**src/rtl/ip_fp_pkg.sv**
```systemverilog
// Shared FP definitions: i2f FSM states, status bit indices,
// default FP16 format and FP16 zero/infinity encodings.
package ip_fp_pkg;

  localparam int DEF_EXP  = 5;
  localparam int DEF_FRAC = 10;
  localparam int DEF_BIAS = 15;

  localparam int ST_INEXACT = 0;
  localparam int ST_OVF     = 1;
  localparam int ST_ZERO    = 2;

  typedef enum logic [1:0] {
    S_IDLE,
    S_NORM,
    S_ROUND,
    S_DONE
  } i2f_state_t;

  localparam logic [DEF_EXP+DEF_FRAC:0] FP16_ZERO = '0;
  localparam logic [DEF_EXP+DEF_FRAC:0] FP16_INF =
    {1'b0, {DEF_EXP{1'b1}}, {DEF_FRAC{1'b0}}};

endpackage

```
**src/rtl/ip_fp_i2f_seq_if.sv**
```systemverilog
// Handshake bundle for ip_fp_i2f_seq: input side (in_valid,
// in_ready, x) and output side (out_valid, out_ready, z, status).
interface ip_fp_i2f_seq_if #(
  parameter int P_INT  = 16,
  parameter int P_WORD = 16
);

  logic              in_valid;
  logic              in_ready;
  logic [P_INT-1:0]  x;
  logic              out_valid;
  logic              out_ready;
  logic [P_WORD-1:0] z;
  logic [7:0]        status;

  modport master (
    output in_valid, x, out_ready,
    input  in_ready, out_valid, z, status
  );

  modport slave (
    input  in_valid, x, out_ready,
    output in_ready, out_valid, z, status
  );

endinterface

```
**src/rtl/ip_fp_rnd_rne.sv**
```systemverilog
// Round-to-nearest-even on a normalized mantissa with overflow to inf.
// In: i_exp, i_mant, i_guard, i_sticky. Out: o_ef, o_inexact, o_overflow.
module ip_fp_rnd_rne
  import ip_fp_pkg::*;
#(
  parameter int P_EXP  = DEF_EXP,
  parameter int P_FRAC = DEF_FRAC,
  parameter int P_EW   = P_EXP + 2
) (
  input  logic [P_EW-1:0]         i_exp,
  input  logic [P_FRAC:0]         i_mant,
  input  logic                    i_guard,
  input  logic                    i_sticky,
  output logic [P_EXP+P_FRAC-1:0] o_ef,
  output logic                    o_inexact,
  output logic                    o_overflow
);

  localparam logic [P_EW-1:0] L_EMAX =
    P_EW'((1 << P_EXP) - 1);

  logic              w_inc;
  logic [P_FRAC+1:0] w_sum;
  logic              w_carry;
  logic [P_EW-1:0]   w_exp;
  logic [P_FRAC-1:0] w_frac;
  logic              w_unused;

  assign w_inc   = i_guard & (i_sticky | i_mant[0]);
  assign w_sum   = {1'b0, i_mant} + (P_FRAC+2)'(w_inc);
  assign w_carry = w_sum[P_FRAC+1];
  assign w_exp   = i_exp + P_EW'(w_carry);

  // carry-out means the mantissa became 10.00..0
  assign w_frac  = w_carry ? '0 : w_sum[P_FRAC-1:0];

  assign o_overflow = (w_exp >= L_EMAX);
  assign o_inexact  = i_guard | i_sticky | o_overflow;

  assign o_ef = o_overflow
    ? {{P_EXP{1'b1}}, {P_FRAC{1'b0}}}
    : {w_exp[P_EXP-1:0], w_frac};

  // hidden bit is implied, not stored
  assign w_unused = w_sum[P_FRAC];

endmodule

```
**src/rtl/ip_fp_i2f_seq.sv**
```systemverilog
// Iterative signed int to FP converter, one normalize bit per cycle.
// Ports: clk, rst, bus (slave). Macro IP_FP_I2F_STATUS_EN enables status.
module ip_fp_i2f_seq
  import ip_fp_pkg::*;
#(
  parameter int P_EXP  = DEF_EXP,
  parameter int P_FRAC = DEF_FRAC,
  parameter int P_BIAS = DEF_BIAS,
  parameter int P_WORD = 1 + P_FRAC + P_EXP,
  parameter int P_INT  = 16
) (
  input  logic           clk,
  input  logic           rst,
  ip_fp_i2f_seq_if.slave bus
);

  localparam int L_EW = $clog2(P_BIAS + P_INT) + 1;
  localparam logic [L_EW-1:0] L_EXP0 =
    L_EW'(P_BIAS + P_INT - 1);

  i2f_state_t        r_state;
  logic              r_in_ready;
  logic              r_out_valid;
  logic              r_sign;
  logic [P_INT-1:0]  r_mag;
  logic [L_EW-1:0]   r_exp;
  logic [P_WORD-1:0] r_z;

  logic [P_INT-1:0]  w_abs;
  logic [P_FRAC:0]   w_mant;
  logic              w_guard;
  logic              w_sticky;
  logic [P_WORD-2:0] w_ef;
  logic              w_inexact;
  logic              w_overflow;

  // -2^(P_INT-1) wraps to 2^(P_INT-1), valid as unsigned
  assign w_abs = bus.x[P_INT-1]
    ? ({P_INT{1'b0}} - bus.x) : bus.x;

  assign w_mant   = r_mag[P_INT-1 -: P_FRAC+1];
  assign w_guard  = r_mag[P_INT-P_FRAC-2];
  assign w_sticky = |(r_mag << (P_FRAC + 2));

  ip_fp_rnd_rne #(
    .P_EXP  (P_EXP),
    .P_FRAC (P_FRAC),
    .P_EW   (L_EW)
  ) u_rnd (
    .i_exp      (r_exp),
    .i_mant     (w_mant),
    .i_guard    (w_guard),
    .i_sticky   (w_sticky),
    .o_ef       (w_ef),
    .o_inexact  (w_inexact),
    .o_overflow (w_overflow)
  );

  assign bus.in_ready  = r_in_ready;
  assign bus.out_valid = r_out_valid;
  assign bus.z         = r_z;

`ifdef IP_FP_I2F_STATUS_EN
  logic [7:0] r_status;
  assign bus.status = r_status;
`else
  logic w_unused;
  assign bus.status = 8'h00;
  assign w_unused   = w_inexact ^ w_overflow;
`endif

  always_ff @(posedge clk) begin
    if (rst) begin
      r_state     <= S_IDLE;
      r_in_ready  <= 1'b1;
      r_out_valid <= 1'b0;
      r_sign      <= 1'b0;
      r_mag       <= '0;
      r_exp       <= '0;
      r_z         <= '0;
`ifdef IP_FP_I2F_STATUS_EN
      r_status    <= '0;
`endif
    end else begin
      unique case (r_state)
        S_IDLE: begin
          if (bus.in_valid) begin
            r_sign     <= bus.x[P_INT-1];
            r_mag      <= w_abs;
            r_exp      <= L_EXP0;
            r_in_ready <= 1'b0;
            if (w_abs == '0) begin
              r_z         <= '0;
              r_out_valid <= 1'b1;
              r_state     <= S_DONE;
`ifdef IP_FP_I2F_STATUS_EN
              r_status          <= '0;
              r_status[ST_ZERO] <= 1'b1;
`endif
            end else begin
              r_state <= S_NORM;
            end
          end
        end
        S_NORM: begin
          if (r_mag[P_INT-1]) begin
            r_state <= S_ROUND;
          end else begin
            r_mag <= r_mag << 1;
            r_exp <= r_exp - L_EW'(1);
          end
        end
        S_ROUND: begin
          r_z         <= {r_sign, w_ef};
          r_out_valid <= 1'b1;
          r_state     <= S_DONE;
`ifdef IP_FP_I2F_STATUS_EN
          r_status             <= '0;
          r_status[ST_INEXACT] <= w_inexact;
          r_status[ST_OVF]     <= w_overflow;
`endif
        end
        S_DONE: begin
          if (bus.out_ready) begin
            r_out_valid <= 1'b0;
            r_in_ready  <= 1'b1;
            r_state     <= S_IDLE;
          end
        end
        default: r_state <= S_IDLE;
      endcase
    end
  end

endmodule

```
**src/flat_wrapper.sv**
```systemverilog
// flat-port wrapper written by rule: the top's interface ports become plain ports
module ip_fp_i2f_seq_flat import ip_fp_pkg::*;
#(
  parameter int P_EXP  = DEF_EXP,
  parameter int P_FRAC = DEF_FRAC,
  parameter int P_BIAS = DEF_BIAS,
  parameter int P_WORD = 1 + P_FRAC + P_EXP,
  parameter int P_INT  = 16
)
  (clk, rst, bus_in_valid, bus_x, bus_out_ready, bus_in_ready, bus_out_valid, bus_z, bus_status);
  ip_fp_i2f_seq_if #(.P_INT(P_INT), .P_WORD(P_WORD)) bus_i ();
  input  logic clk;
  input  logic rst;
  input wire logic [$bits(bus_i.in_valid)-1:0] bus_in_valid;
  input wire logic [$bits(bus_i.x)-1:0] bus_x;
  input wire logic [$bits(bus_i.out_ready)-1:0] bus_out_ready;
  output wire logic [$bits(bus_i.in_ready)-1:0] bus_in_ready;
  output wire logic [$bits(bus_i.out_valid)-1:0] bus_out_valid;
  output wire logic [$bits(bus_i.z)-1:0] bus_z;
  output wire logic [$bits(bus_i.status)-1:0] bus_status;
  assign bus_i.in_valid = bus_in_valid;
  assign bus_i.x = bus_x;
  assign bus_i.out_ready = bus_out_ready;
  assign bus_in_ready = bus_i.in_ready;
  assign bus_out_valid = bus_i.out_valid;
  assign bus_z = bus_i.z;
  assign bus_status = bus_i.status;
  ip_fp_i2f_seq #(.P_EXP(P_EXP), .P_FRAC(P_FRAC), .P_BIAS(P_BIAS), .P_WORD(P_WORD), .P_INT(P_INT)) u_core (.clk(clk), .rst(rst), .bus(bus_i));
endmodule
```
**config.mk**
```make
export PLATFORM = asap7
export DESIGN_NAME = ip_fp_i2f_seq_flat
export DESIGN_NICKNAME = d
export VERILOG_FILES = /design/src/rtl/ip_fp_pkg.sv /design/src/rtl/ip_fp_i2f_seq_if.sv /design/src/rtl/ip_fp_rnd_rne.sv /design/src/rtl/ip_fp_i2f_seq.sv /design/src/flat_wrapper.sv
export SDC_FILE = /design/constraint.sdc
export NUM_CORES = 1
export LEC_CHECK = 0
export BUFFER_PORTS_ARGS = -buffer_cell BUFx2_ASAP7_75t_R
export CELL_PAD_IN_SITES_DETAIL_PLACEMENT = 1
export CELL_PAD_IN_SITES_GLOBAL_PLACEMENT = 2
export CORE_ASPECT_RATIO = 1.25
export CORE_MARGIN = 1
export CORE_UTILIZATION = 38
export CORNER = BC
export CTS_BUF_LIST = BUFx4_ASAP7_75t_R
export CTS_CLUSTER_SIZE = 12
export DETAILED_ROUTE_END_ITERATION = 16
export PLACE_DENSITY = 0.8
export SYNTH_ARGS = -nofsm -noshare
export SYNTH_HDL_FRONTEND = slang
export SYNTH_SLANG_ARGS = --single-unit
```
**constraint.sdc**
```tcl
# times in ps, capacitances in fF
create_clock -name clk -period 270 [get_ports clk]
set_input_delay 27 -clock clk [delete_from_list [all_inputs] [get_ports clk]]
set_output_delay 27 -clock clk [all_outputs]
set_load 2 [all_outputs]
```
==> results.md, run 1 <==
- The flow ran to the end, and the final reports show no timing, DRC or antenna violations.
- Summing every instance area after synthesis gives 40.37 um^2.
- The later pin in the worst-skew pair is clocked with a latency of 43 ps.
- Dividing the detail-routed via count by the number of cells gives 6.421.
- The hold violation total from the final report is 0.
- Wires add up to 808 um.
- Summing all placed instances gives a cell area of 45.10 um^2.
- The type of the setup path with the least slack is flop to flop.
- The ratio of total power to cell area is 15770 nW/um^2.
- The most common flop cell mapped by yosys is DFFHQNx1_ASAP7_75t_R.
- The post-synthesis xor/xnor area fraction is about a tenth.
- The number of cells on the worst reg-to-reg path is 6.
- In this run the tightest slew margin relative to its limit is ~69%.
- The final-layout fill cell count is 724.
- The total of warnings raised by yosys is 1.
- The first-pass iteration count of the detailed router is 3.
- The top cell type by area accounts for 31.06% of the synthesized area.
- The worst setup path is captured at a flop.
- The worst register-to-register path ends at u_core.bus.z[4].
- After floorplanning, the core was divided into 42 placement rows.
- The initial standard-cell utilization of the core is 38.78%.
- Routability-driven placement finished with a final weighted congestion of around 0.52.
- For this run, the top clock speed supported by timing is 4166 MHz.
- The clock passes through at most 2 buffers.
- The total number of nets in the final design is 382.
- The maximum vdd drop is 3980 uV.
- Global routing consumed, over all layers together, between 6 and 7% of the routing resources.
- CTS saw 43 sinks.
- The wire length of the first global-routing pass is between 1 and 1.5 mm.
- In the final layout, the multi-input gates occupy 24.22 um^2.
- In this run the horizontal extent of the chip is 11.22 um.
- The average cell area after synthesis is 0.1258 um^2.
- The summed negative setup slack over all endpoints is 0 ps.
- After synthesis, the cell types taking the most area are DFFHQNx1_ASAP7_75t_R, AND2x2_ASAP7_75t_R, AO21x1_ASAP7_75t_R, XNOR2x2_ASAP7_75t_R, OA21x2_ASAP7_75t_R.
- The final instance area is 45.80 um^2.
- The path class of the lowest-slack min-delay path is input pin to flop.
- The hold-fix buffer count after cts is 0.
- The most critical setup path has its endpoint at u_core.bus.z[4].
- Port buffering added 37 buffers.
- Setup repair after global routing left no endpoint under its margin.
- The total of endpoints with negative setup slack in the final report is 0.
- The dominant combinational cell family by area after synthesis is compound AO/OA/AOI/OAI gates.
- The number of antenna diodes in the final layout is 0.
- The count of vias placed by the detailed router is around 2900.
- Counting instances in the post-synthesis netlist gives the leading cell types as DFFHQNx1_ASAP7_75t_R, INVx1_ASAP7_75t_R, AND2x2_ASAP7_75t_R.
- Summed over all layers, the global routing overflow is 0.
- The area share of fa/ha/maj cells after synthesis is 0%.
- After clock tree synthesis, the clock-pin slew on the worst setup and hold paths is 18 ps.
- After layout, the worst path uses around nine tenths of the clock period.
- The compound-cell area share of the yosys netlist is around 28%.
- Among all cell types in the netlist, the one instantiated most often is DFFHQNx1_ASAP7_75t_R.
- The TritonCTS clock tree is done.
- The kind of launch point of the worst setup path is a flop.
- The total die area is between 150 and 200 um^2.
- Cells fill 43.99% of the core in the end.
- The number of DRC violations after detailed routing is 0.
- The sequential cell area is 12.54 um^2.
- The count of state elements after synthesis is between 40 and 50.
- The start point of the critical path is u_core.r_mag[7].
- The via count of the first global-routing pass came to 2856.
- Dividing the detail-routed wire length by the instance count gives 1.808 um.
- The remaining antenna violation count after routing is 0.
- The startpoint identified for the worst register-to-register timing path is u_core.r_mag[7].
- For this design the top-level I/O count stands at 46.
- The post-synthesis cell type count is 34.
- The count of H-tree levels built during CTS is 2.
- The height of the chip is 13.52 um.
- For the finished layout, the period the worst path requires is 240.1 ps.
- After Yosys synthesis, and, or, nand and nor cells account for 22.25% of the synthesized area.
- The HPWL after detailed placement is 640.7 um.
- The final hold slack is 2.262 ps.
- The number of gates given a new drive strength after cts is 0.
- The fraction of layout cells with a size suffix above 1 is a little over two fifths.
- From synthesis to final layout, the design area changed by 13.43%.
- The setup slack on the worst flop-to-flop path is 30 ps.
- At the worst endpoint, the arrival time is between 200 and 300 ps.
- At the pin with the least slew margin, the transition time is 97.61 ps.
- The library cell occupying the most area in the post-synthesis netlist is DFFHQNx1_ASAP7_75t_R.
- The largest fanout of any net on the critical path is 10.
- The number of max-slew violations in the final report is 0.
- The number of clock buffers added by TritonCTS is 5.
- After synthesis, flip-flops and latches occupy 31.06% of the total area.
- The tree is rooted in a BUFx4_ASAP7_75t_R.
- The pin count of the biggest net entering global routing is 21.
- The count of routing violations after the opening detailed-route iteration is 68.
- After synthesis, the share of flip-flops with an asynchronous set or reset is 0%.
- The post-CTS setup repair buffer count is 0.
- The worst path required time is slightly above 300 ps.
- The post-synthesis cell count is 321.
- The area of the core is 104.1 um^2.
- Across the run, the number of max-cap violations was 0.
- Overall power consumption after layout is estimated at 0.7224 mW.
- The worst setup skew after layout is 2.933 ps.
- The leakage power summed over all cells is 28.57 nW.
==> kinds of logic after synthesis <==
logic type | after synthesis
compound gates | 98
xor+xnor | 25
buf+inv | 59
flops | 43
other cells | 1
simple gates | 95
==> worst min-delay path by stage <==
| stage | to | start | cells after the start |
|---|---|---|---|
| floorplan | u_core.r_state[0] | rst | 2 |
| global placement | u_core.r_mag[3] | u_core.r_mag[3] | 1 |
| detailed placement | u_core.r_mag[3] | u_core.r_mag[3] | 1 |
| finish | u_core.r_state[1] | bus_out_ready | 3 |
| global route | u_core.r_state[1] | bus_out_ready | 3 |
| CTS | u_core.r_state[1] | bus_out_ready | 3 |
==> state kept, by name (all words and copies together), names as in the netlist <==
signal	count
u_core.bus.z	16
u_core.r_mag	16
u_core.r_exp	6
u_core.r_state	2
u_core.bus.in_ready	1
u_core.bus.out_valid	1
u_core.r_sign	1
==> cell usage in the layout (no fill, tap or decap), types with 13 or more instances in the layout <==
cell type	instances
AO32x1_ASAP7_75t_R	16
AND2x2_ASAP7_75t_R	26
BUFx2_ASAP7_75t_R	37
OR3x1_ASAP7_75t_R	14
BUFx3_ASAP7_75t_R	16
DFFHQNx1_ASAP7_75t_R	43
XNOR2x2_ASAP7_75t_R	13
INVx1_ASAP7_75t_R	33
OA21x2_ASAP7_75t_R	20
AO21x1_ASAP7_75t_R	24
==> critical path, stage by stage, from the launching register on <==
cell                  delay (ps)
DFFHQNx1_ASAP7_75t_R          49
OR4x2_ASAP7_75t_R             44
OR3x2_ASAP7_75t_R             36
OR4x1_ASAP7_75t_R             34
AO21x2_ASAP7_75t_R            25
NOR3x2_ASAP7_75t_R            17
AO32x1_ASAP7_75t_R            24
==> where the power goes <==
| part | internal [mW] | leakage (nW) | switching [mW] |
|---|---|---|---|
| Clock | 0.0490 | 0.495 | 0.0821 |
| Sequential | 0.284 | 6.98 | 0.0295 |
| Combinational | 0.145 | 21.1 | 0.132 |
==> stage by stage <==
step,setup slack (ps),instances
final,29.93,447
after floorplan,38.46,328
after detailed placement,23.43,439
after CTS,31.30,447
after global routing,22.47,447
after global placement,25.49,439
==> cell type report <==
class | count | area share, %
clock buffers | 5 | 1.114
clock inverters | 3 | 0.4139
inverters | 33 | 3.152
multi-input cells | 218 | 52.88
flip-flops and latches | 43 | 27.38
well taps | 84 | 5.349
tie cells | 8 | 0.7641
repair buffers | 53 | 8.946
==> per-layer routing <==
metal  vias to the layer above  wire, um  global-route usage [%]
M5                           0        25                   2.223
M1                        1195         -                       -
M6                           0         0                       0
M4                          24        51                   1.966
M2                        1551       305                   13.83
M3                         100       426                   15.20
M7                           -         0                       0
Note: power is estimated with default switching activity, not from simulation.
==> run 2: changes to the inputs <==
--- a/config.mk
+++ b/config.mk
@@ -6,6 +6,7 @@
 export NUM_CORES = 1
 export LEC_CHECK = 0
 export BUFFER_PORTS_ARGS = -buffer_cell BUFx2_ASAP7_75t_R
+export CAP_MARGIN = 0
 export CELL_PAD_IN_SITES_DETAIL_PLACEMENT = 1
 export CELL_PAD_IN_SITES_GLOBAL_PLACEMENT = 2
 export CORE_ASPECT_RATIO = 1.25
@@ -16,6 +17,7 @@
 export CTS_CLUSTER_SIZE = 12
 export DETAILED_ROUTE_END_ITERATION = 16
 export PLACE_DENSITY = 0.8
+export SETUP_SLACK_MARGIN = 30.0
 export SYNTH_ARGS = -nofsm -noshare
 export SYNTH_HDL_FRONTEND = slang
 export SYNTH_SLANG_ARGS = --single-unit
==> run 2 against run 1 <==
Compared with the run above:
- routed wire length grew 0.25%
- first-iteration DRC count increased by 10%
- fmax grew 2.9%
- via count decreased by 0.10%
- sequential power is essentially flat
- power up 0.70%
- combinational power up 3%
- global-route usage did not move
- critical path type unchanged
- highest routed layer unchanged
==> results.md, run 2 (synthesis results as in run 1) <==
- The final wirelength is 810 um (+0.25%).
- The die span in x is 11.22 um (unchanged).
- In this run the worst setup path begins at u_core.r_mag[7].
- The maximum buffer depth of the clock tree is 2 (unchanged).
- The count of vias placed by the detailed router is 2867 (-0.10%).
- The endpoint type of the worst setup path is a flop.
- The average wire length per cell after detail routing is 1.796 um (-0.64%).
- The via count of the first global-routing pass is 2856 (unchanged).
- The remaining antenna violation count after routing was 0 (unchanged).
- The worst path required time is 305 ps (about the same).
- The clock input transition at the sequential cells of the worst setup and hold paths is 18 ps (about the same).
- The cell family contributing the most delay on the critical path is simple AND/OR/NAND/NOR gates.
- The source-to-sink clock delay at the later pin of the worst-skew pair is 43 ps (about the same).
- The number of sinks handled by clock tree synthesis was 43 (unchanged).
- The number of inserted diodes is 0 (unchanged).
- The floorplan row count came to 42 (unchanged).
- In the layout the commonest cells are DFFHQNx1_ASAP7_75t_R, BUFx2_ASAP7_75t_R, INVx1_ASAP7_75t_R.
- The summed negative setup slack over all endpoints is 0 ps (unchanged).
- The critical path is of the flop to flop type.
- The total track usage is 6.892% (unchanged).
- In this run the most critical hold path is launched from bus_out_ready.
- The cell count of the worst hold path was 3 (unchanged).
- The minimum setup slack after placement is 23.43 ps (unchanged).
- Setup repair after global routing left no endpoint under its margin.
- The arrival time of data at the critical path endpoint was 268 ps (-7 ps).
- The initial standard-cell utilization of the core is 38.78% (unchanged).
- The transition time of the tightest slew-check pin is 97.72 ps (+0.1104 ps).
- The height of the chip was 13.52 um (unchanged).
- The HPWL after detailed placement is 640.7 um (unchanged).
- CTS placed an instance of BUFx4_ASAP7_75t_R at the clock tree root.
- The clock period minus final worst setup slack is 233.2 ps (-6.818 ps).
- The post-route fraction of the period consumed by the critical path is 86.39% (-2.5 points).
- The count of H-tree levels built during CTS came to 2 (unchanged).
- The TritonCTS clock tree is done.
- Walking the worst path, the cells encountered are OR4x2 -> OR3x2 -> OR4x1 -> AO21x2 -> NOR3x2 -> AO32x1.
- The fraction of layout cells with a size suffix above 1 is 43.60% (+0.90 points).
- The via count normalized by instance count came to 6.357 (-0.99%).
- The remaining global-route overflow is 0 (unchanged).
- The run finished with clean final reports.
- The number of max-slew violations in the final report is 0 (unchanged).
- The worst setup skew after layout was 2.972 ps (+0.03914 ps).
- From synthesis to final layout, the design area changed by 14.34%.
- The number of cells on the worst reg-to-reg path came to 6 (unchanged).
- The first-pass iteration count of the detailed router came to 3 (unchanged).
- The setup slack on the worst flop-to-flop path is 37 ps (+7 ps).
- The worst min-delay path endpoint is u_core.r_state[1].
- The number of buffer and inverter instances along the worst setup path is 0 (unchanged).
- The hold violation total from the final report was 0 (unchanged).
- The relative slew slack came to 69.46% (about the same).
- The count of routing violations after the opening detailed-route iteration is 75 (+10%).
- The path class of the lowest-slack min-delay path is input pin to flop.
- The leakage power summed over all cells is 29.06 nW (+1.7%).
- The pin count of the biggest net entering global routing is 21 (unchanged).
- The slowest library cell on the worst path is DFFHQNx1_ASAP7_75t_R.
- The largest fanout of any net on the critical path was 10 (unchanged).
- The count of port buffers added during placement is 37 (unchanged).
- The slack of the critical path is 36.75 ps (+6.818 ps).
- The total die area came to 151.7 um^2 (unchanged).
- The worst stage delay on the critical path is 43 ps (-6 ps).
- In this run the critical register-to-register path is captured at u_core.bus.z[4].
- The hold-fix buffer count after cts is 0 (unchanged).
- The number of DRC violations after detailed routing is 0 (unchanged).
- The kind of launch point of the worst setup path is a flop.
- The total of endpoints with negative setup slack in the final report is 0 (unchanged).
- The number of top-level pins was 46 (unchanged).
- The number of violations of the max-capacitance limit was 0 (unchanged).
- The total number of nets in the final design is 386 (+1.0%).
- The wire length of the first global-routing pass is 1.336 mm (unchanged).
- The maximum clock frequency is 4287 MHz (+2.9%).
- In this run the critical register-to-register path is launched from u_core.r_mag[7].
- The number of buffers created by CTS is 5 (unchanged).
- The final weighted congestion in routability-driven placement is 0.5158 (unchanged).
- The most common library cell in the layout ignoring fill and taps is DFFHQNx1_ASAP7_75t_R.
- The ratio of total power to cell area is 15760 nW/um^2 (about the same).
- The maximum vdd drop is 3998 uV (+0.45%).
- The area of the core is 104.1 um^2 (unchanged).
[run 2: cell count changes in the layout (fill, tap and decap cells not counted), sizes merged]
cell  previous run  this run
BUF             58        62
[run 2: routing by layer]
| layer | track usage [%] | routed length, um | vias to the layer above |
|---|---|---|---|
| M7 | 0 | 0 | - |
| M6 | 0 | 0 | 0 |
| M5 | 2.223 | 25 | 0 |
| M4 | 1.966 | 50 | 26 |
| M3 | 15.20 | 426 | 89 |
| M2 | 13.83 | 307 | 1549 |
| M1 | - | - | 1203 |
[run 2: final cells by class]
class                           count  area, um^2
Timing Repair Buffer               57       4.447
Clock buffer                        5      0.5103
Tap cell                           84       2.449
Inverter                           33       1.443
Clock inverter                      3      0.1895
Fill cell                         727       57.94
Tie cell                            8      0.3499
Multi-Input combinational cell    218       24.22
Sequential cell                    43       12.55
[run 2: stage by stage]
step                cell area, um^2  total power [mW]  util, %  hold slack (ps)  cells
floorplan                     40.68            0.5575        -            30.60    328
global placement              45.10            0.6006    43.32            43.76    439
detailed placement            45.10            0.6020    43.32            44.69    439
CTS                           45.80            0.7266    43.99            1.244    447
global route                  46.16            0.7534    44.34           0.7993    451
finish                        46.16            0.7274    44.34            2.366    451
[run 2: timing repair]
action | in CTS | in global routing
resized for setup | 0 | 1
setup endpoints to repair | 0 | 10
setup buffers | 0 | 4
[run 2: tightest hold or removal path, delay by kind of cell]
family	cells	cell delay [ps]
compound gates	1	13
buf+inv	1	12
simple gates	1	5
[run 2: how the worst max path moves through the flow]
| stage | endpoint | slack (ps) | depth (start not counted) |
|---|---|---|---|
| global placement | u_core.bus.z[11] | 25 | 7 |
| finish | u_core.bus.z[4] | 37 | 6 |
| floorplan | u_core.bus.z[0] | 38 | 6 |
| global route | u_core.bus.z[3] | 30 | 6 |
| CTS | u_core.bus.z[6] | 31 | 6 |
| detailed placement | u_core.bus.z[14] | 23 | 7 |
[run 2: report_power, final]
part	total, mW	switching [mW]	internal [mW]
logic	0.284	0.134	0.149
registers	0.313	0.0282	0.285
clock network	0.131	0.0818	0.0490
total	0.727	0.244	0.483
==> run 3: changes to the inputs <==
==> constraint.sdc (replaced) <==
# times in ps, capacitances in fF
create_clock -name clk -period 270 [get_ports clk]
set_input_delay 54 -clock clk [delete_from_list [all_inputs] [get_ports clk]]
set_output_delay 54 -clock clk [all_outputs]
set_load 2 [all_outputs]
==> run 3 against run 2 <==
Compared with the run above:
- clock power grew 5%
- cell count grew 0.22%
- sequential share of layout area shrank 0.077 points
- clock-buffer cell count is the same
- design area grew 0.28%
- utilization grew 0.13 points
- via count grew 2.5%
- register-to-register slack is essentially flat
- critical path type unchanged
- largest cell class unchanged
- largest power group unchanged
==> results.md, run 3 (synthesis results as in run 1) <==
- The run finished with clean final reports.
- The floorplan row count was 42 (unchanged).
- For this design, the slowest cell found on the critical path is DFFHQNx1_ASAP7_75t_R.
- The via count normalized by instance count is 6.500 (+2.2%).
- The number of violations of the max-capacitance limit came to 0 (unchanged).
- The count of routing violations after the opening detailed-route iteration is 69 (-8.0%).
- The count of port buffers added during placement is 37 (unchanged).
- The initial standard-cell utilization of the core is 38.78% (unchanged).
- The hold-fix buffer count after cts is 0 (unchanged).
- The summed negative setup slack over all endpoints is 0 ps (unchanged).
- The number of max-slew violations in the final report was 0 (unchanged).
- The cell count of the worst hold path is 3 (unchanged).
- The remaining global-route overflow came to 0 (unchanged).
- In this run the critical register-to-register path is captured at u_core.bus.z[5].
- The global-route M4 utilization is 1.885% (-0.081 points).
- The HPWL after detailed placement is 641.9 um (+0.19%).
- The total of endpoints with negative setup slack in the final report came to 0 (unchanged).
- The leakage power summed over all cells is 29.36 nW (+1.0%).
- The number of inserted diodes came to 0 (unchanged).
- The transition time of the tightest slew-check pin is 130.2 ps (+32.51 ps).
- The worst stage delay on the critical path is 51 ps (+8 ps).
- The post-route fraction of the period consumed by the critical path is 86.35% (about the same).
- The maximum clock frequency is 4289 MHz (about the same).
- The number of buffers created by CTS is 5 (unchanged).
- The number of cells on the worst reg-to-reg path is 6 (unchanged).
- The die span in x is 11.22 um (unchanged).
- The library cell used most frequently in the layout, excluding fill and tap cells, is DFFHQNx1_ASAP7_75t_R.
- The relative slew slack is 59.30% (-10 points).
- The worst hold path belongs to the class input pin to flop.
- The minimum setup slack after placement is 9.847 ps (-13.59 ps).
- The pin count of the biggest net entering global routing is 26 (+24%).
- The wire length of the first global-routing pass was 1.347 mm (+0.82%).
- The worst path required time came to 305 ps (about the same).
- The area of the core was 104.1 um^2 (unchanged).
- The slack of the critical path was 36.85 ps (+0.1001 ps).
- The setup slack on the worst flop-to-flop path came to 37 ps (about the same).
- Relative to the synthesized area, the layout overhead comes to 14.66%.
- The number of top-level pins is 46 (unchanged).
- The remaining antenna violation count after routing is 0 (unchanged).
- The final weighted congestion in routability-driven placement came to 0.5195 (+0.72%).
- STA classifies the critical path startpoint as a flop.
- The final wirelength is 817 um (+0.86%).
- The average wire length per cell after detail routing is 1.808 um (+0.64%).
- In this run the critical register-to-register path is launched from u_core.r_mag[5].
- The total number of nets in the final design is 387 (+0.26%).
- M2 is the most crowded layer.
- The startpoint of the tightest hold check path is bus_out_ready.
- The count of H-tree levels built during CTS is 2 (unchanged).
- The signal on the critical path passes through OR4x2 -> OR3x2 -> OR4x1 -> AO21x2 -> NOR3x2 -> AO32x1.
- The total track usage is 6.862% (-0.029 points).
- The M2 usage came to 14.62% (+0.79 points).
- The source-to-sink clock delay at the later pin of the worst-skew pair was 43 ps (about the same).
- The number of DRC violations after detailed routing is 0 (unchanged).
- The worst min-delay path endpoint is u_core.r_state[1].
- The maximum vdd drop is 3814 uV (-4.6%).
- The fraction of layout cells with a size suffix above 1 was 43.75% (+0.15 points).
- The critical path is of the flop to flop type.
- The routing usage on M3 is 14.43% (-0.77 points).
- The worst setup skew after layout came to 2.765 ps (-0.2067 ps).
- The arrival time of data at the critical path endpoint is 269 ps (about the same).
- The total die area is 151.7 um^2 (unchanged).
- The maximum buffer depth of the clock tree is 2 (unchanged).
- The largest fanout of any net on the critical path is 10 (unchanged).
- The worst setup path is captured at a flop.
- The TritonCTS clock tree is done.
- Setup repair after global routing left no endpoint under its margin.
- The ratio of total power to cell area came to 15790 nW/um^2 (+0.23%).
- The height of the chip was 13.52 um (unchanged).
- The clock input transition at the sequential cells of the worst setup and hold paths is 20 ps (+2 ps).
- The via count of the first global-routing pass is 2891 (+1.2%).
- The first-pass iteration count of the detailed router was 3 (unchanged).
- The number of sinks handled by clock tree synthesis was 43 (unchanged).
- The clock period minus final worst setup slack is 233.1 ps (-0.1001 ps).
- In the layout the commonest cells are DFFHQNx1_ASAP7_75t_R, BUFx2_ASAP7_75t_R, INVx1_ASAP7_75t_R.
- The clock tree root buffer cell is BUFx4_ASAP7_75t_R.
- The count of vias placed by the detailed router is 2938 (+2.5%).
- The hold violation total from the final report is 0 (unchanged).
-- run 3: layout make-up --
class / count / area (um^2)
fill: 715 / 57.81
clock inverter: 3 / 0.2333
inverter: 33 / 1.443
clock buffer: 5 / 0.5103
timing repair buffer: 58 / 4.534
multi-input combinational: 218 / 24.22
sequential: 43 / 12.55
tie: 8 / 0.3499
tap: 84 / 2.449
-- run 3: worst max path at each step --
stage | startpoint | end | slack [ps] | depth (start not counted)
6_report | u_core.r_mag[5] | u_core.bus.z[5] | 37 | 6
4_1_cts | u_core.r_mag[11] | u_core.bus.z[5] | 35 | 6
5_1_grt | u_core.r_mag[5] | u_core.bus.z[8] | 31 | 6
2_1_floorplan | bus_x[3] | u_core.bus.z[9] | 32 | 8
3_5_place_dp | bus_x[0] | u_core.bus.z[14] | 10 | 7
3_3_place_gp | bus_x[0] | u_core.bus.z[14] | 11 | 7
-- run 3: timing repair --
item	CTS	global route
endpoints found under the setup margin	0	9
gates resized for setup	0	1
setup buffers	0	3
-- run 3: critical path, delay by kind of cell (launching register included) --
family	cells	cell delay, ps
flip-flops	1	51
AO/OA/AOI/OAI	2	49
AND/OR/NAND/NOR	4	122
-- run 3: stage by stage --
step                      power, mW  cells  instance area (um^2)  hold WS [ps]  util (%)
after floorplan              0.5575    328                 40.68         41.45         -
after global placement       0.5997    441                 45.27         43.53     43.49
after detailed placement     0.6014    441                 45.27         44.15     43.49
after CTS                    0.7332    449                 46.01         28.48     44.20
after global routing         0.7567    452                 46.29         27.93     44.47
final                        0.7312    452                 46.29         29.36     44.47
-- run 3: power breakdown --
| part | switching (mW) | internal, mW |
|---|---|---|
| registers | 0.0288 | 0.284 |
| logic | 0.133 | 0.147 |
| clock network | 0.0872 | 0.0510 |
-- run 3: routing by layer --
| layer | up-vias | routed length [um] | part of all wire, % |
|---|---|---|---|
| M5 | 0 | 26 | 3.2 |
| M1 | 1205 | - | - |
| M7 | - | 0 | 0 |
| M2 | 1606 | 322 | 39 |
| M4 | 24 | 51 | 6.2 |
| M6 | 0 | 0 | 0 |
| M3 | 103 | 416 | 51 |
